This design was run with modified .lib files in place of the original ASAP7 PDK's. Gate delays, capacitances and power were changed (see the excerpt below), so these are not the results of the original ASAP7. The PDK's .lef, .gds and wire RC files are unchanged.

--- src/rtl/alu_seq_core.sv ---
// Registered ALU core: SUB, NAND, iterative leading-ones count and one-hot decode.
// Define ALU_SEQ_ONEHOT_EN to build the one-hot scan; otherwise op 11 reports an error.
module alu_seq_core #(
    parameter int WIDTH = 4,
    localparam int CNT_W = $clog2(2*WIDTH+1)
) (
    input  logic             i_clk,
    input  logic             i_rst_n,
    input  logic             i_valid,
    output logic             o_ready,
    input  logic [1:0]       i_op,
    input  logic [WIDTH-1:0] i_a,
    input  logic [WIDTH-1:0] i_b,
    output logic             o_valid,
    input  logic             i_ready,
    output logic [WIDTH-1:0] o_y,
    output logic             o_overflow,
    output logic             o_err,
    output logic [1:0]       o_state
);

    // Handshakes: a transfer happens on a rising edge where valid and ready are
    // both high; valid must not depend on ready, and ready here is simply IDLE.
    typedef enum logic [1:0] {
        S_IDLE = 2'd0,
        S_CALC = 2'd1,
        S_DONE = 2'd2
    } state_t;

    localparam logic [1:0] OP_SUB    = 2'b00;
    localparam logic [1:0] OP_NAND   = 2'b01;
    localparam logic [1:0] OP_LEAD   = 2'b10;
    localparam int         SCAN_W    = 2*WIDTH;
    localparam int         MSB       = WIDTH-1;
    localparam logic [CNT_W-1:0] LAST_IDX = CNT_W'(SCAN_W-1);
    localparam logic [63:0] Y_MAX    = (64'd1 << WIDTH) - 64'd1;

    state_t              state_q, state_d;
    logic [1:0]          op_q, op_d;
    logic [SCAN_W-1:0]   scan_q, scan_d;
    logic [CNT_W-1:0]    idx_q, idx_d;
    logic [CNT_W-1:0]    cnt_q, cnt_d;
    logic [WIDTH-1:0]    y_q, y_d;
    logic                ovf_q, ovf_d;
    logic                err_q, err_d;
    logic [WIDTH-1:0]    diff;
    logic                lead_bit;
    logic [CNT_W-1:0]    cnt_inc;
`ifdef ALU_SEQ_ONEHOT_EN
    logic                found_q, found_d;
    logic                multi_q, multi_d;
    logic                oh_bit;
    logic                found_nxt;
    logic                multi_nxt;
    logic [CNT_W-1:0]    pos_nxt;
`endif

    assign diff       = i_a - i_b;
    assign o_ready    = (state_q == S_IDLE);
    assign o_valid    = (state_q == S_DONE);
    assign o_y        = y_q;
    assign o_overflow = ovf_q;
    assign o_err      = err_q;
    assign o_state    = state_q;

    always_comb begin
        state_d  = state_q;
        op_d     = op_q;
        scan_d   = scan_q;
        idx_d    = idx_q;
        cnt_d    = cnt_q;
        y_d      = y_q;
        ovf_d    = ovf_q;
        err_d    = err_q;
        lead_bit = scan_q[SCAN_W-1];
        cnt_inc  = cnt_q + CNT_W'(lead_bit);
`ifdef ALU_SEQ_ONEHOT_EN
        found_d   = found_q;
        multi_d   = multi_q;
        oh_bit    = scan_q[0];
        found_nxt = found_q | oh_bit;
        multi_nxt = multi_q | (found_q & oh_bit);
        pos_nxt   = (oh_bit && !found_q) ? idx_q : cnt_q;
`endif
        case (state_q)
            S_IDLE: begin
                if (i_valid) begin
                    op_d = i_op;
                    case (i_op)
                        OP_SUB: begin
                            y_d     = diff;
                            ovf_d   = (i_a[MSB] != i_b[MSB]) && (i_a[MSB] != diff[MSB]);
                            err_d   = 1'b0;
                            state_d = S_DONE;
                        end
                        OP_NAND: begin
                            y_d     = ~(i_a & i_b);
                            ovf_d   = 1'b0;
                            err_d   = 1'b0;
                            state_d = S_DONE;
                        end
                        OP_LEAD: begin
                            scan_d  = {i_b, i_a};
                            idx_d   = '0;
                            cnt_d   = '0;
                            state_d = S_CALC;
                        end
                        default: begin
`ifdef ALU_SEQ_ONEHOT_EN
                            scan_d  = {i_b, i_a};
                            idx_d   = '0;
                            cnt_d   = '0;
                            found_d = 1'b0;
                            multi_d = 1'b0;
                            state_d = S_CALC;
`else
                            y_d     = '0;
                            ovf_d   = 1'b0;
                            err_d   = 1'b1;
                            state_d = S_DONE;
`endif
                        end
                    endcase
                end
            end
            S_CALC: begin
                idx_d = idx_q + CNT_W'(1);
                if (op_q == OP_LEAD) begin
                    // MSB-first: stop at the first zero or after the last bit
                    scan_d = scan_q << 1;
                    cnt_d  = cnt_inc;
                    if (!lead_bit || idx_q == LAST_IDX) begin
                        y_d     = WIDTH'(cnt_inc);
                        ovf_d   = 64'(cnt_inc) > Y_MAX;
                        err_d   = 1'b0;
                        state_d = S_DONE;
                    end
                end else begin
`ifdef ALU_SEQ_ONEHOT_EN
                    // LSB-first over every bit; cnt holds the first-one index
                    scan_d  = scan_q >> 1;
                    found_d = found_nxt;
                    multi_d = multi_nxt;
                    cnt_d   = pos_nxt;
                    if (idx_q == LAST_IDX) begin
                        y_d     = found_nxt ? WIDTH'(pos_nxt) : '0;
                        ovf_d   = found_nxt && (64'(pos_nxt) > Y_MAX);
                        err_d   = !found_nxt || multi_nxt;
                        state_d = S_DONE;
                    end
`else
                    state_d = S_IDLE;
`endif
                end
            end
            S_DONE: begin
                if (i_ready) state_d = S_IDLE;
            end
            default: state_d = S_IDLE;
        endcase
    end

    always_ff @(posedge i_clk or negedge i_rst_n) begin
        if (!i_rst_n) begin
            state_q <= S_IDLE;
            op_q    <= '0;
            scan_q  <= '0;
            idx_q   <= '0;
            cnt_q   <= '0;
            y_q     <= '0;
            ovf_q   <= 1'b0;
            err_q   <= 1'b0;
`ifdef ALU_SEQ_ONEHOT_EN
            found_q <= 1'b0;
            multi_q <= 1'b0;
`endif
        end else begin
            state_q <= state_d;
            op_q    <= op_d;
            scan_q  <= scan_d;
            idx_q   <= idx_d;
            cnt_q   <= cnt_d;
            y_q     <= y_d;
            ovf_q   <= ovf_d;
            err_q   <= err_d;
`ifdef ALU_SEQ_ONEHOT_EN
            found_q <= found_d;
            multi_q <= multi_d;
`endif
        end
    end

endmodule

--- config.mk ---
export PLATFORM = asap7
export DESIGN_NAME = alu_seq_core
export DESIGN_NICKNAME = d
export VERILOG_FILES = /design/src/rtl/alu_seq_core.sv
export SDC_FILE = /design/constraint.sdc
export NUM_CORES = 1
export LEC_CHECK = 0
export BC_NLDM_LIB_FILES = /design/modified/asap7sc7p5t_AO_RVT_FF_nldm_211120.lib /design/modified/asap7sc7p5t_INVBUF_RVT_FF_nldm_220122.lib /design/modified/asap7sc7p5t_OA_RVT_FF_nldm_211120.lib /design/modified/asap7sc7p5t_SIMPLE_RVT_FF_nldm_211120.lib /design/modified/asap7sc7p5t_SEQ_RVT_FF_nldm_220123.lib
export BUFFER_PORTS_ARGS = -buffer_cell BUFx2_ASAP7_75t_R
export CAP_MARGIN = 30
export CELL_PAD_IN_SITES_DETAIL_PLACEMENT = 1
export CELL_PAD_IN_SITES_GLOBAL_PLACEMENT = 1
export CORE_MARGIN = 1
export CORE_UTILIZATION = 35
export CORNER = BC
export CTS_CLUSTER_SIZE = 28
export DETAILED_ROUTE_END_ITERATION = 10
export MAX_ROUTING_LAYER = M5
export PLACE_DENSITY_LB_ADDON = 0.1
export SKIP_LAST_GASP = 1
export SYNTH_ARGS = -nofsm -noshare
export SYNTH_HDL_FRONTEND = slang
export SYNTH_SLANG_ARGS = --single-unit
--- constraint.sdc ---
# times in ps, capacitances in fF
create_clock -name i_clk -period 460 [get_ports i_clk]
set_input_delay 46 -clock i_clk [delete_from_list [all_inputs] [get_ports i_clk]]
set_output_delay 46 -clock i_clk [all_outputs]
set_load 1 [all_outputs]
--- asap7_excerpts/config.mk ---
# From asap7/config.mk (excerpt)
# A value set with ?= is a default, which the design's own settings replace.
export DONT_USE_CELLS          = *x1p*_ASAP7* *xp*_ASAP7*
export DONT_USE_CELLS          += SDF* ICG*
export PLACE_DENSITY ?= 0.60
export MIN_ROUTING_LAYER       ?= M2
export MIN_CLK_ROUTING_LAYER   ?= M4
export MAX_ROUTING_LAYER       ?= M7
--- asap7_excerpts/tech.lef ---
# From asap7/lef/asap7_tech_1x_201209.lef (excerpt)
LAYER M2
  TYPE ROUTING ;
  DIRECTION HORIZONTAL ;
  WIDTH 0.018 ;
  PITCH 0.045 0.036 ;
END M2
LAYER M3
  TYPE ROUTING ;
  DIRECTION VERTICAL ;
  PITCH 0.036 ;
  WIDTH 0.018 ;
END M3
LAYER M4
  TYPE ROUTING ;
  DIRECTION HORIZONTAL ;
  PITCH 0.048 ;
  WIDTH 0.024 ;
END M4
LAYER M5
  TYPE ROUTING ;
  DIRECTION VERTICAL ;
  PITCH 0.048 ;
  WIDTH 0.024 ;
END M5
LAYER M6
  TYPE ROUTING ;
  DIRECTION HORIZONTAL ;
  PITCH 0.064 ;
  WIDTH 0.032 ;
END M6
LAYER M7
  TYPE ROUTING ;
  DIRECTION VERTICAL ;
  PITCH 0.064 ;
  WIDTH 0.032 ;
  TYPE ROUTING ;
  DIRECTION VERTICAL ;
END M7
# From asap7/lef/asap7sc7p5t_28_R_1x_220121a.lef (excerpt)
SITE asap7sc7p5t
  CLASS CORE ;
  SIZE 0.054 BY 0.270 ;
END asap7sc7p5t
--- asap7_excerpts/setRC.tcl ---
# From asap7/setRC.tcl (excerpt)
# Resistance in kohm and capacitance in fF, per um of wire. Final timing uses extracted values instead.
set_layer_rc -layer M2 -resistance 4.62311E-02 -capacitance 1.84542E-01
set_layer_rc -layer M3 -resistance 3.63251E-02 -capacitance 1.53955E-01
set_layer_rc -layer M4 -resistance 2.03083E-02 -capacitance 1.89434E-01
set_layer_rc -layer M5 -resistance 1.93005E-02 -capacitance 1.71593E-01
set_layer_rc -layer M6 -resistance 1.18619E-02 -capacitance 1.76146E-01
set_layer_rc -layer M7 -resistance 1.25311E-02 -capacitance 1.47030E-01
set_wire_rc -signal -resistance 3.23151E-02 -capacitance 1.73323E-01
set_wire_rc -clock -resistance 5.13971E-02 -capacitance 1.44549E-01
--- asap7_excerpts/modified/cells.lib ---
/* modified .lib: these are not the original PDK's values */
/* Excerpt of the modified library that the flow read. Cells: for some kinds of gate, the type with
   the most total area after synthesis. It also covers part of the worst setup path after synthesis.
   Delay tables are given for some arcs of that path, cut to the rows and columns near its slews and
   loads. Of an arc's conditions, only those that set its delay on the path are kept. Further tables
   are examples, with their first few index points only. Units and nominal conditions, the same in
   each file, are given once. Other cells, attributes and tables are omitted. */
/* /design/modified/asap7sc7p5t_AO_RVT_FF_nldm_211120.lib (modified) */
library (asap7sc7p5t_AO_RVT_FF_nldm_211120) {
  delay_model : table_lookup;
  capacitive_load_unit (1,ff);
  leakage_power_unit : "1pW";
  time_unit : "1ps";
  voltage_unit : "1V";
  input_threshold_pct_fall : 50;
  input_threshold_pct_rise : 50;
  nom_voltage : 0.77;
  output_threshold_pct_fall : 50;
  output_threshold_pct_rise : 50;
  slew_lower_threshold_pct_fall : 10;
  slew_lower_threshold_pct_rise : 10;
  slew_upper_threshold_pct_fall : 90;
  slew_upper_threshold_pct_rise : 90;
  lu_table_template (delay_template_7x7_x1) {
    variable_1 : input_net_transition;
    variable_2 : total_output_net_capacitance;
  }
  power_lut_template (power_template_7x7_x1) {
    variable_1 : input_transition_time;
    variable_2 : total_output_net_capacitance;
  }
  cell (AO21x1_ASAP7_75t_R) {
    area : 0.08748;
    pin (Y) {
      direction : output;
      function : "(A1 * A2) + (B)";
      timing () {
        related_pin : "A2";
        timing_sense : positive_unate;
        timing_type : combinational;
        cell_fall (delay_template_7x7_x1) {
          index_1 ("5, 10, 20, 40");
          index_2 ("0.72, 1.44, 2.88");
          values ( \
            "23.2553, 26.9887, 33.4803", \
            "25.6191, 29.3382, 35.8092", \
            "30.0843, 33.8556, 40.3818", \
            "36.4129, 40.2924, 46.8844" \
          );
        }
      }
    }
    pin (A1) {
      direction : input;
      capacitance : 0.669609;
      rise_capacitance : 0.669609;
      fall_capacitance : 0.660525;
    }
    pin (A2) {
      direction : input;
      capacitance : 0.684907;
      rise_capacitance : 0.684907;
      fall_capacitance : 0.684721;
    }
    pin (B) {
      direction : input;
      capacitance : 0.68522;
      rise_capacitance : 0.676963;
      fall_capacitance : 0.68522;
    }
  }
  cell (AOI21x1_ASAP7_75t_R) {
    area : 0.11664;
    leakage_power () {
      value : 96.9511;
    }
    pin (Y) {
      direction : output;
      function : "(!A1 * !B) + (!A2 * !B)";
      internal_power () {
        related_pin : "B";
        when : "(!A1 * !A2)";
        rise_power (power_template_7x7_x1) {
          index_1 ("5, 10");
          index_2 ("0.36, 0.72, 1.44");
          values ( \
            "0.337792, 0.342765, 0.347934", \
            "0.332107, 0.334866, 0.339734" \
          );
        }
      }
    }
    pin (A1) {
      direction : input;
      capacitance : 1.33897;
      rise_capacitance : 1.32114;
      fall_capacitance : 1.33897;
    }
    pin (A2) {
      direction : input;
      capacitance : 1.17695;
      rise_capacitance : 1.17595;
      fall_capacitance : 1.17695;
    }
    pin (B) {
      direction : input;
      capacitance : 1.34095;
      rise_capacitance : 1.34095;
      fall_capacitance : 1.33826;
    }
  }
}
/* /design/modified/asap7sc7p5t_INVBUF_RVT_FF_nldm_220122.lib (modified) */
library (asap7sc7p5t_INVBUF_RVT_FF_nldm_211120) {
  lu_table_template (delay_template_7x7_x1) {
    variable_1 : input_net_transition;
    variable_2 : total_output_net_capacitance;
  }
  cell (BUFx2_ASAP7_75t_R) {
    area : 0.0729;
    leakage_power () {
      value : 136.556;
    }
    pin (Y) {
      direction : output;
      function : "A";
    }
    pin (A) {
      direction : input;
      capacitance : 0.455863;
      rise_capacitance : 0.455863;
      fall_capacitance : 0.455598;
    }
  }
  cell (BUFx3_ASAP7_75t_R) {
    area : 0.08748;
    pin (Y) {
      direction : output;
      function : "A";
      timing () {
        related_pin : "A";
        timing_sense : positive_unate;
        timing_type : combinational;
        cell_rise (delay_template_7x7_x1) {
          index_1 ("5, 10");
          index_2 ("2.88, 5.76, 11.52");
          values ( \
            "13.6688, 16.6536, 22.1277", \
            "15.2209, 18.1943, 23.6606" \
          );
        }
      }
    }
    pin (A) {
      direction : input;
      capacitance : 0.547875;
      rise_capacitance : 0.547759;
      fall_capacitance : 0.547875;
    }
  }
  cell (INVx1_ASAP7_75t_R) {
    area : 0.04374;
    leakage_power () {
      value : 41.0964;
    }
    pin (Y) {
      direction : output;
      function : "!A";
      timing () {
        related_pin : "A";
        timing_sense : negative_unate;
        timing_type : combinational;
        cell_rise (delay_template_7x7_x1) {
          index_1 ("5, 10");
          index_2 ("0.72, 1.44, 2.88");
          values ( \
            "6.12619, 8.45559, 13.0169", \
            "7.86955, 10.4392, 14.98" \
          );
        }
      }
    }
    pin (A) {
      direction : input;
      capacitance : 0.724739;
      rise_capacitance : 0.724699;
      fall_capacitance : 0.724739;
    }
  }
}
/* /design/modified/asap7sc7p5t_OA_RVT_FF_nldm_211120.lib (modified) */
library (asap7sc7p5t_OA_RVT_FF_nldm_211120) {
  lu_table_template (delay_template_7x7_x1) {
    variable_1 : input_net_transition;
    variable_2 : total_output_net_capacitance;
  }
  cell (OA211x2_ASAP7_75t_R) {
    area : 0.11664;
    leakage_power () {
      value : 145.028;
    }
    pin (Y) {
      direction : output;
      function : "(A1 * B * C) + (A2 * B * C)";
    }
    pin (A1) {
      direction : input;
      capacitance : 0.497873;
      rise_capacitance : 0.493708;
      fall_capacitance : 0.497873;
    }
    pin (A2) {
      direction : input;
      capacitance : 0.524785;
      rise_capacitance : 0.524462;
      fall_capacitance : 0.524785;
    }
    pin (B) {
      direction : input;
      capacitance : 0.402056;
      rise_capacitance : 0.402056;
      fall_capacitance : 0.395868;
    }
    pin (C) {
      direction : input;
      capacitance : 0.41148;
      rise_capacitance : 0.41148;
      fall_capacitance : 0.404011;
    }
  }
  cell (OA21x2_ASAP7_75t_R) {
    area : 0.10206;
    pin (Y) {
      direction : output;
      function : "(A1 * B) + (A2 * B)";
      timing () {
        related_pin : "A2";
        timing_sense : positive_unate;
        timing_type : combinational;
        cell_fall (delay_template_7x7_x1) {
          index_1 ("10, 20");
          index_2 ("1.44, 2.88, 5.76");
          values ( \
            "22.3112, 25.2807, 30.307", \
            "25.9711, 28.955, 33.9698" \
          );
        }
      }
    }
    pin (A1) {
      direction : input;
      capacitance : 0.568888;
      rise_capacitance : 0.56131;
      fall_capacitance : 0.568888;
    }
    pin (A2) {
      direction : input;
      capacitance : 0.596611;
      rise_capacitance : 0.596611;
      fall_capacitance : 0.596547;
    }
    pin (B) {
      direction : input;
      capacitance : 0.585415;
      rise_capacitance : 0.585415;
      fall_capacitance : 0.578912;
    }
  }
}
/* /design/modified/asap7sc7p5t_SIMPLE_RVT_FF_nldm_211120.lib (modified) */
library (asap7sc7p5t_SIMPLE_RVT_FF_nldm_250407) {
  lu_table_template (delay_template_7x7) {
    variable_1 : input_net_transition;
    variable_2 : total_output_net_capacitance;
  }
  power_lut_template (power_template_7x7) {
    variable_1 : input_transition_time;
    variable_2 : total_output_net_capacitance;
  }
  cell (AND2x2_ASAP7_75t_R) {
    area : 0.08748;
    cell_leakage_power : 106.926;
    leakage_power () {
      value : 106.926;
    }
    pin (Y) {
      direction : output;
      function : "(A * B)";
      timing () {
        related_pin : "A";
        timing_sense : positive_unate;
        timing_type : combinational;
        cell_rise (delay_template_7x7) {
          index_1 ("5, 10");
          index_2 ("1.44, 2.88, 5.76");
          values ( \
            "17.2986, 20.2606, 25.3701", \
            "18.4532, 21.4124, 26.5152" \
          );
        }
      }
    }
    pin (A) {
      direction : input;
      capacitance : 0.458077;
      rise_capacitance : 0.458077;
      fall_capacitance : 0.448931;
    }
    pin (B) {
      direction : input;
      capacitance : 0.467379;
      rise_capacitance : 0.466673;
      fall_capacitance : 0.467379;
    }
  }
  cell (FAx1_ASAP7_75t_R) {
    area : 0.20412;
    cell_leakage_power : 219.599;
    leakage_power () {
      value : 219.599;
    }
    pin (CON) {
      direction : output;
      function : "(!A * !B) + (!A * !CI) + (!B * !CI)";
      timing () {
        related_pin : "CI";
        timing_sense : negative_unate;
        timing_type : combinational;
        when : "(!A * B)";
        cell_rise (delay_template_7x7) {
          index_1 ("10, 20");
          index_2 ("0.72, 1.44, 2.88, 5.76");
          values ( \
            "22.0523, 27.8351, 39.121, 61.2955", \
            "26.6132, 32.3701, 43.6677, 65.9232" \
          );
        }
      }
    }
    pin (SN) {
      direction : output;
      function : "(A * B * !CI) + (A * !B * CI) + (!A * B * CI) + (!A * !B * !CI)";
    }
    pin (A) {
      direction : input;
      capacitance : 1.77765;
      rise_capacitance : 1.77765;
      fall_capacitance : 1.77602;
    }
    pin (B) {
      direction : input;
      capacitance : 1.95052;
      rise_capacitance : 1.94768;
      fall_capacitance : 1.95052;
    }
    pin (CI) {
      direction : input;
      capacitance : 1.43662;
      rise_capacitance : 1.43466;
      fall_capacitance : 1.43662;
    }
  }
  cell (NAND2x1_ASAP7_75t_R) {
    area : 0.08748;
    cell_leakage_power : 99.311;
    leakage_power () {
      value : 99.311;
    }
    pin (Y) {
      direction : output;
      function : "(!A) + (!B)";
      timing () {
        related_pin : "B";
        timing_sense : negative_unate;
        timing_type : combinational;
        cell_fall (delay_template_7x7) {
          index_1 ("10, 20");
          index_2 ("0.72, 1.44");
          values ( \
            "7.58181, 9.81716", \
            "9.18229, 12.1496" \
          );
        }
      }
      internal_power () {
        related_pin : "B";
        rise_power (power_template_7x7) {
          index_1 ("5, 10");
          index_2 ("0.72, 1.44");
          values ( \
            "0.391078, 0.427575", \
            "0.356686, 0.388351" \
          );
        }
      }
    }
    pin (A) {
      direction : input;
      capacitance : 1.25162;
      rise_capacitance : 1.25162;
      fall_capacitance : 1.21256;
    }
    pin (B) {
      direction : input;
      capacitance : 1.25344;
      rise_capacitance : 1.25157;
      fall_capacitance : 1.25344;
    }
  }
  cell (NOR2x1_ASAP7_75t_R) {
    area : 0.08748;
    cell_leakage_power : 103.673;
    leakage_power () {
      value : 103.673;
    }
    pin (Y) {
      direction : output;
      function : "(!A * !B)";
      timing () {
        related_pin : "A";
        timing_sense : negative_unate;
        timing_type : combinational;
        cell_rise (delay_template_7x7) {
          index_1 ("5, 10, 20");
          index_2 ("0.72, 1.44, 2.88");
          values ( \
            "10.8458, 13.8654, 19.7715", \
            "12.7939, 15.91, 21.8456", \
            "15.3038, 19.0189, 25.6143" \
          );
        }
      }
    }
    pin (A) {
      direction : input;
      capacitance : 0.893341;
      rise_capacitance : 0.863255;
      fall_capacitance : 0.893341;
    }
    pin (B) {
      direction : input;
      capacitance : 0.905436;
      rise_capacitance : 0.905436;
      fall_capacitance : 0.903829;
    }
  }
  cell (OR3x1_ASAP7_75t_R) {
    area : 0.08748;
    cell_leakage_power : 163.087;
    leakage_power () {
      value : 163.087;
    }
    pin (Y) {
      direction : output;
      function : "(A) + (B) + (C)";
      timing () {
        related_pin : "A";
        timing_sense : positive_unate;
        timing_type : combinational;
        cell_rise (delay_template_7x7) {
          index_1 ("5, 10, 20");
          index_2 ("0.72, 1.44");
          values ( \
            "10.4848, 12.6694", \
            "11.9618, 14.1492", \
            "13.9793, 16.1981" \
          );
        }
      }
    }
    pin (A) {
      direction : input;
      capacitance : 0.705991;
      rise_capacitance : 0.705991;
      fall_capacitance : 0.704664;
    }
    pin (B) {
      direction : input;
      capacitance : 0.662242;
      rise_capacitance : 0.649577;
      fall_capacitance : 0.662242;
    }
    pin (C) {
      direction : input;
      capacitance : 0.697969;
      rise_capacitance : 0.683816;
      fall_capacitance : 0.697969;
    }
  }
  cell (TIEHIx1_ASAP7_75t_R) {
    area : 0.04374;
    cell_leakage_power : 1.32321;
    leakage_power () {
      value : 1.32321;
    }
    pin (H) {
      direction : output;
      function : "1";
    }
  }
  cell (XNOR2x2_ASAP7_75t_R) {
    area : 0.16038;
    pin (Y) {
      direction : output;
      function : "(A * B) + (!A * !B)";
      timing () {
        related_pin : "B";
        timing_sense : non_unate;
        timing_type : combinational;
        cell_rise (delay_template_7x7) {
          index_1 ("40, 80");
          index_2 ("1.44, 2.88");
          values ( \
            "30.5026, 32.9736", \
            "36.1719, 38.6557" \
          );
        }
      }
    }
    pin (A) {
      direction : input;
      capacitance : 1.10388;
      rise_capacitance : 1.09735;
      fall_capacitance : 1.10388;
    }
    pin (B) {
      direction : input;
      capacitance : 1.03463;
      rise_capacitance : 1.03463;
      fall_capacitance : 0.936581;
    }
  }
  cell (XOR2x2_ASAP7_75t_R) {
    area : 0.16038;
    cell_leakage_power : 323.326;
    leakage_power () {
      value : 323.326;
    }
    pin (Y) {
      direction : output;
      function : "(A * !B) + (!A * B)";
    }
    pin (A) {
      direction : input;
      capacitance : 1.01574;
      rise_capacitance : 0.937093;
      fall_capacitance : 1.01574;
    }
    pin (B) {
      direction : input;
      capacitance : 1.10337;
      rise_capacitance : 1.10337;
      fall_capacitance : 1.0967;
    }
  }
}
/* /design/modified/asap7sc7p5t_SEQ_RVT_FF_nldm_220123.lib (modified) */
library (asap7sc7p5t_SEQ_RVT_FF_nldm_220123) {
  lu_table_template (delay_template_7x7) {
    variable_1 : input_net_transition;
    variable_2 : total_output_net_capacitance;
  }
  power_lut_template (passive_power_template_7x1) {
    variable_1 : input_transition_time;
  }
  cell (DFFASRHQNx1_ASAP7_75t_R) {
    area : 0.37908;
    leakage_power () {
      value : 448.077;
    }
    pin (QN) {
      direction : output;
      function : "IQN";
      timing () {
        related_pin : "CLK";
        timing_sense : non_unate;
        timing_type : rising_edge;
        cell_rise (delay_template_7x7) {
          index_1 ("5, 10");
          index_2 ("0.72, 1.44, 2.88");
          values ( \
            "40.2689, 44.1186, 50.4729", \
            "41.9203, 45.7811, 52.1384" \
          );
        }
      }
    }
    pin (CLK) {
      direction : input;
      capacitance : 0.432711;
      rise_capacitance : 0.432711;
      fall_capacitance : 0.432544;
      internal_power () {
        when : "(!D * !RESETN * !SETN * !QN)";
        rise_power (passive_power_template_7x1) {
          index_1 ("5, 10");
          values ( \
            "0.364605, 0.359329" \
          );
        }
      }
    }
    pin (D) {
      direction : input;
      capacitance : 0.536149;
      rise_capacitance : 0.536149;
      fall_capacitance : 0.533639;
    }
    pin (RESETN) {
      direction : input;
      capacitance : 0.690502;
      rise_capacitance : 0.690502;
      fall_capacitance : 0.688261;
    }
    pin (SETN) {
      direction : input;
      capacitance : 1.00144;
      rise_capacitance : 0.999415;
      fall_capacitance : 1.00144;
    }
    ff (IQN,IQNN) {
      clear : "!SETN";
      clocked_on : "CLK";
      next_state : "!D";
      preset : "!RESETN";
    }
  }
}
# results with the modified .lib
; ---- The excerpt's cells in the synthesized netlist
[synth_cell_usage]
columns = cell_type, count, total_area_um2
row1 = DFFASRHQNx1, 26, 9.856
row2 = NAND2x1, 15, 1.312
row3 = AOI21x1, 10, 1.166
row4 = OA211x2, 10, 1.166
row5 = AO21x1, 11, 0.962
row6 = OR3x1, 11, 0.962
row7 = OA21x2, 9, 0.919
row8 = AND2x2, 9, 0.787
row9 = INVx1, 18, 0.787
row10 = XOR2x2, 4, 0.642
row11 = NOR2x1, 7, 0.612
row12 = BUFx2, 8, 0.583
row13 = BUFx3, 4, 0.350
row14 = FAx1, 1, 0.204
row15 = XNOR2x2, 1, 0.160
row16 = TIEHIx1, 1, 0.044
row17 = types not in the excerpt (18), 37, 4.593
row18 = total, 182, 25.107

; ---- Slew, load and delay along the worst setup path after synthesis
; OpenSTA, ideal clock, no wires.
[synth_launch]
path_type = input-to-reg
port_arrival_ps = 46.0
[synth_path_arcs]
columns = cell_type, arc, edge_in_out, in_slew_ps, fanout, load_fF, arc_delay_ps, out_arrival_ps
row1 = BUFx3, A to Y, rise to rise, 0.0, 5, 4.85, 14.2, 60.2
row2 = NAND2x1, B to Y, rise to fall, 13.2, 1, 1.44, 10.6, 70.7
row3 = FAx1, CI to CON, fall to rise, 13.8, 2, 1.76, 32.0, 102.8
row4 = XNOR2x2, B to Y, rise to rise, 53.2, 1, 1.25, 32.1, 134.8
row5 = NAND2x1, B to Y, rise to fall, 10.3, 1, 0.68, 7.5, 142.3
row6 = AO21x1, A2 to Y, fall to fall, 10.6, 1, 0.55, 25.0, 167.4
row7 = AO33x2, A3 to Y, fall to fall, 11.2, 1, 0.60, 52.1, 219.4
row8 = OA21x2, A2 to Y, fall to fall, 15.7, 1, 0.53, 22.5, 241.9
[synth_path_end]
arrival_time_ps = 241.9
t_required_ps = 454.0
slack_ps = 212.1

# results with the modified .lib
==> impl_results.md <==
- Gate power share: 37.2%
- H-Tree Depth: 1
- Final setup violation count: 0
- Grt total ovfl: 0
- Row count: 31
- Unique masters post-synth: 34
- Setup TNS: 0 ps
- Worst min path class: in -> async
- Max-Cap Viols: 0
- CTS Buffer Depth: 2
- Worst Path Max Fanout: 11
- Slew margin rel.: 66.0%
- Post-CTS setup buffers: 0
- Die area: 110 sq um
- YS warnings: 1
- RSZ-0062 raised after global routing: no
- Fin. Hold Viols: 0
- Status: finished, final reports clean
- CP Cell Sequence: INVx11, OR4x2, AOI211x1, OR3x2, AO32x2
- Startpoint Class: flop
- Crit path DAT: 314 ps
- P per Cell Area: 13800 mW/mm^2
- Crit end category: flop
- Hold slack: 8.96 ps
- # IOs: 24
- Number of hold buffers added after cts: 0
- Synth area leaders: DFFASRHQNx1, NAND2x1, AOI21x1
- Worst-Margin Slew: 109 ps
- Vias in the first global route: 1719
- Post-CTS sizing: 0
- Tcrit/Tclk final: 62.4%
- Core ar.: 70.5 sq um
- Die Height: 10.5 um
- Number of fill cells in the layout: 452
- Via count: 1714
- Worst Skew: 3.39 ps
- Residual DRC count: 0
- Ant. Diodes: 0
- Post-DP HPWL: 414 um
- Max Slew Vio Count: 0
- Gpl congestion: 0.582
- Synthesized cell area: 25.1 sq um
- End-of-flow core utilization: 40.6%
- Area of the multi-input gates: 12.5 sq um
- Register Area: 9.86 sq um
- CTS Buf Count: 3
- Initial Util: 35.6%
- Area grow syn2layout: 14.1%
- Tmin final: 287 ps
- WL final: 532 um
- Post-synthesis cell count: 182
- Synth top area share: 39.3%
- Worst-Skew Late Latency: 38 ps
- Psw: 0.117 mW
- Drt pass-1 iters: 3
- Worst-path clk slew: 34 ps
- Drt via density: 6.10
- GRT Util Overall: 8.16%
- Fraction of layout cells with a size suffix above 1: 32.0%
- First-pass GRT wire length: 866 um
- Wirelength per Cell: 1.89 um
- CTS sink cnt: 26
- Initial detailed-routing violation count: 35
- Syn avg cell area: 0.138 sq um
- Sequential share of power: 44.1%
- Largest area contributor in the netlist: DFFASRHQNx1
- Internal power: 0.277 mW
- Leakage: 23.4 nW
- Slowest-stage cell, CP: DFFASRHQNx1
- Peak Freq: 3490 MHz
- Largest net degree at the start of global routing: 27
- Sequential area share after synthesis: 39.3%
- IR drop worst, VDD: 0.00226 V
- Register bit total from synthesis: 26
- Final layout net count: 235
- Die Width: 10.5 um
- Final ANT Viol Nets: 0
- Clock root cell: BUFx2
- Clock network fraction of total power: 18.7%
- CTS tree: done
- PortBufs: 23
- Required time worst endpoint: 487 ps
- Post-layout instance area: 28.6 sq um
- Area after DPL: 28.1 sq um
- Setup CP Type: reg -> reg
- Worst path max stage delay: 95 ps
- Net Sw Frac: 29.6%
-- metal layers --
layer	global-route usage, %	part of all wire (%)	wire length (um)
M5	1.68	3.0	16
M6	-	0	0
M2	14.4	43	231
M3	13.1	50	268
M4	1.10	3.0	16
M7	-	0	0
-- area by class of cell --
| class | instances | area share [%] |
|---|---|---|
| Clock buffer | 4 | 1.88 |
| Multi-Input combinational cell | 119 | 43.8 |
| Sequential cell | 26 | 34.4 |
| Timing Repair Buffer | 23 | 5.85 |
| Tap cell | 62 | 6.31 |
| Inverter | 21 | 3.82 |
| Tie cell | 26 | 3.97 |
-- layout by cell type, fill, tap and decap left out, types with 2 or more instances in the layout --
cell type / count
AOI21x1: 10
OR2x2: 2
OR3x1: 11
OAI21x1: 7
INVx1: 18
BUFx2: 26
TIEHIx1: 26
AO21x1: 11
OA211x2: 10
INVx2: 2
DFFASRHQNx1: 26
AND2x2: 9
OA21x2: 9
AO32x1: 2
AND3x1: 9
AOI211x1: 2
NAND2x1: 15
NOR2x1: 7
XOR2x2: 4
-- cell usage after synthesis --
cell	count
OAI21x1	7
OR2x2	2
OA31x2	1
AO33x2	1
TIEHIx1	1
BUFx12f	2
INVx1	18
DFFASRHQNx1	26
NAND2x1	15
AO32x2	1
BUFx3	4
XOR2x2	4
OAI22x1	1
AND2x2	9
OA21x2	9
OR5x1	1
OR3x1	11
AOI211x1	2
OA211x2	10
BUFx4f	1
INVx11	1
XNOR2x2	1
OR4x2	1
BUFx2	8
AND3x1	9
AO32x1	2
NOR3x1	1
AO21x1	11
AOI21x1	10
FAx1	1
NOR2x1	7
OR3x2	1
AOI22x1	1
INVx2	2
-- final timing paths --
check	end	start	slack, ps	cells past startpoint
worst max-delay path	o_overflow	o_state[1]	173	5
worst max register to register	o_overflow	o_state[1]	173	5
worst min register to register	scan_q[0]	scan_q[0]	43	1
max in group asynchronous	idx_q[3]	i_rst_n	425	1
worst min-delay path	o_overflow	i_rst_n	9	1
min in group i_clk	o_state[1]	i_ready	21	3
-- critical path: cells and delay by family, from the launching register on --
family                 cells  cell delay (ps)
flip-flops                 1               95
AND/OR/NAND/NOR            2               82
AO/OA/AOI/OAI              2               81
buffers and inverters      1               14
-- sequential cells by signal, indices dropped and copies added, names as in the netlist --
name / flops
o_y: 4
o_overflow: 1
cnt_q: 4
idx_q: 4
op_q: 2
o_err: 1
o_state: 2
scan_q: 8
-- power groups by stage --
stage / Clock [mW] / Combinational [mW] / Sequential [mW]
after global placement: 0 / 0.146 / 0.176
after CTS: 0.0750 / 0.148 / 0.174
after floorplan: 0 / 0.152 / 0.159
final: 0.0737 / 0.146 / 0.174
after detailed placement: 0 / 0.147 / 0.177
after global routing: 0.0766 / 0.154 / 0.177
-- cells by family (layout without fill, tap and decap cells) --
kind of cell | Yosys count | count (layout) | synth area share (%)
buffers and inverters | 36 | 48 | 10.6
adders and majority gates | 1 | 1 | 0.813
AOI/OAI and AO/OA | 56 | 56 | 25.5
DFF | 26 | 26 | 39.3
other | 1 | 26 | 0.174
and+or+nand+nor | 57 | 57 | 20.4
xor gates and xnor gates | 5 | 5 | 3.19
-- through the flow --
stage / worst slack, ps / power [mW] / std cells
3_3_place_gp: 182 / 0.323 / 277
6_report: 173 / 0.394 / 281
5_1_grt: 164 / 0.408 / 281
4_1_cts: 173 / 0.397 / 281
3_5_place_dp: 177 / 0.325 / 277
2_1_floorplan: 212 / 0.310 / 207
(Power assumes the default switching activity.)
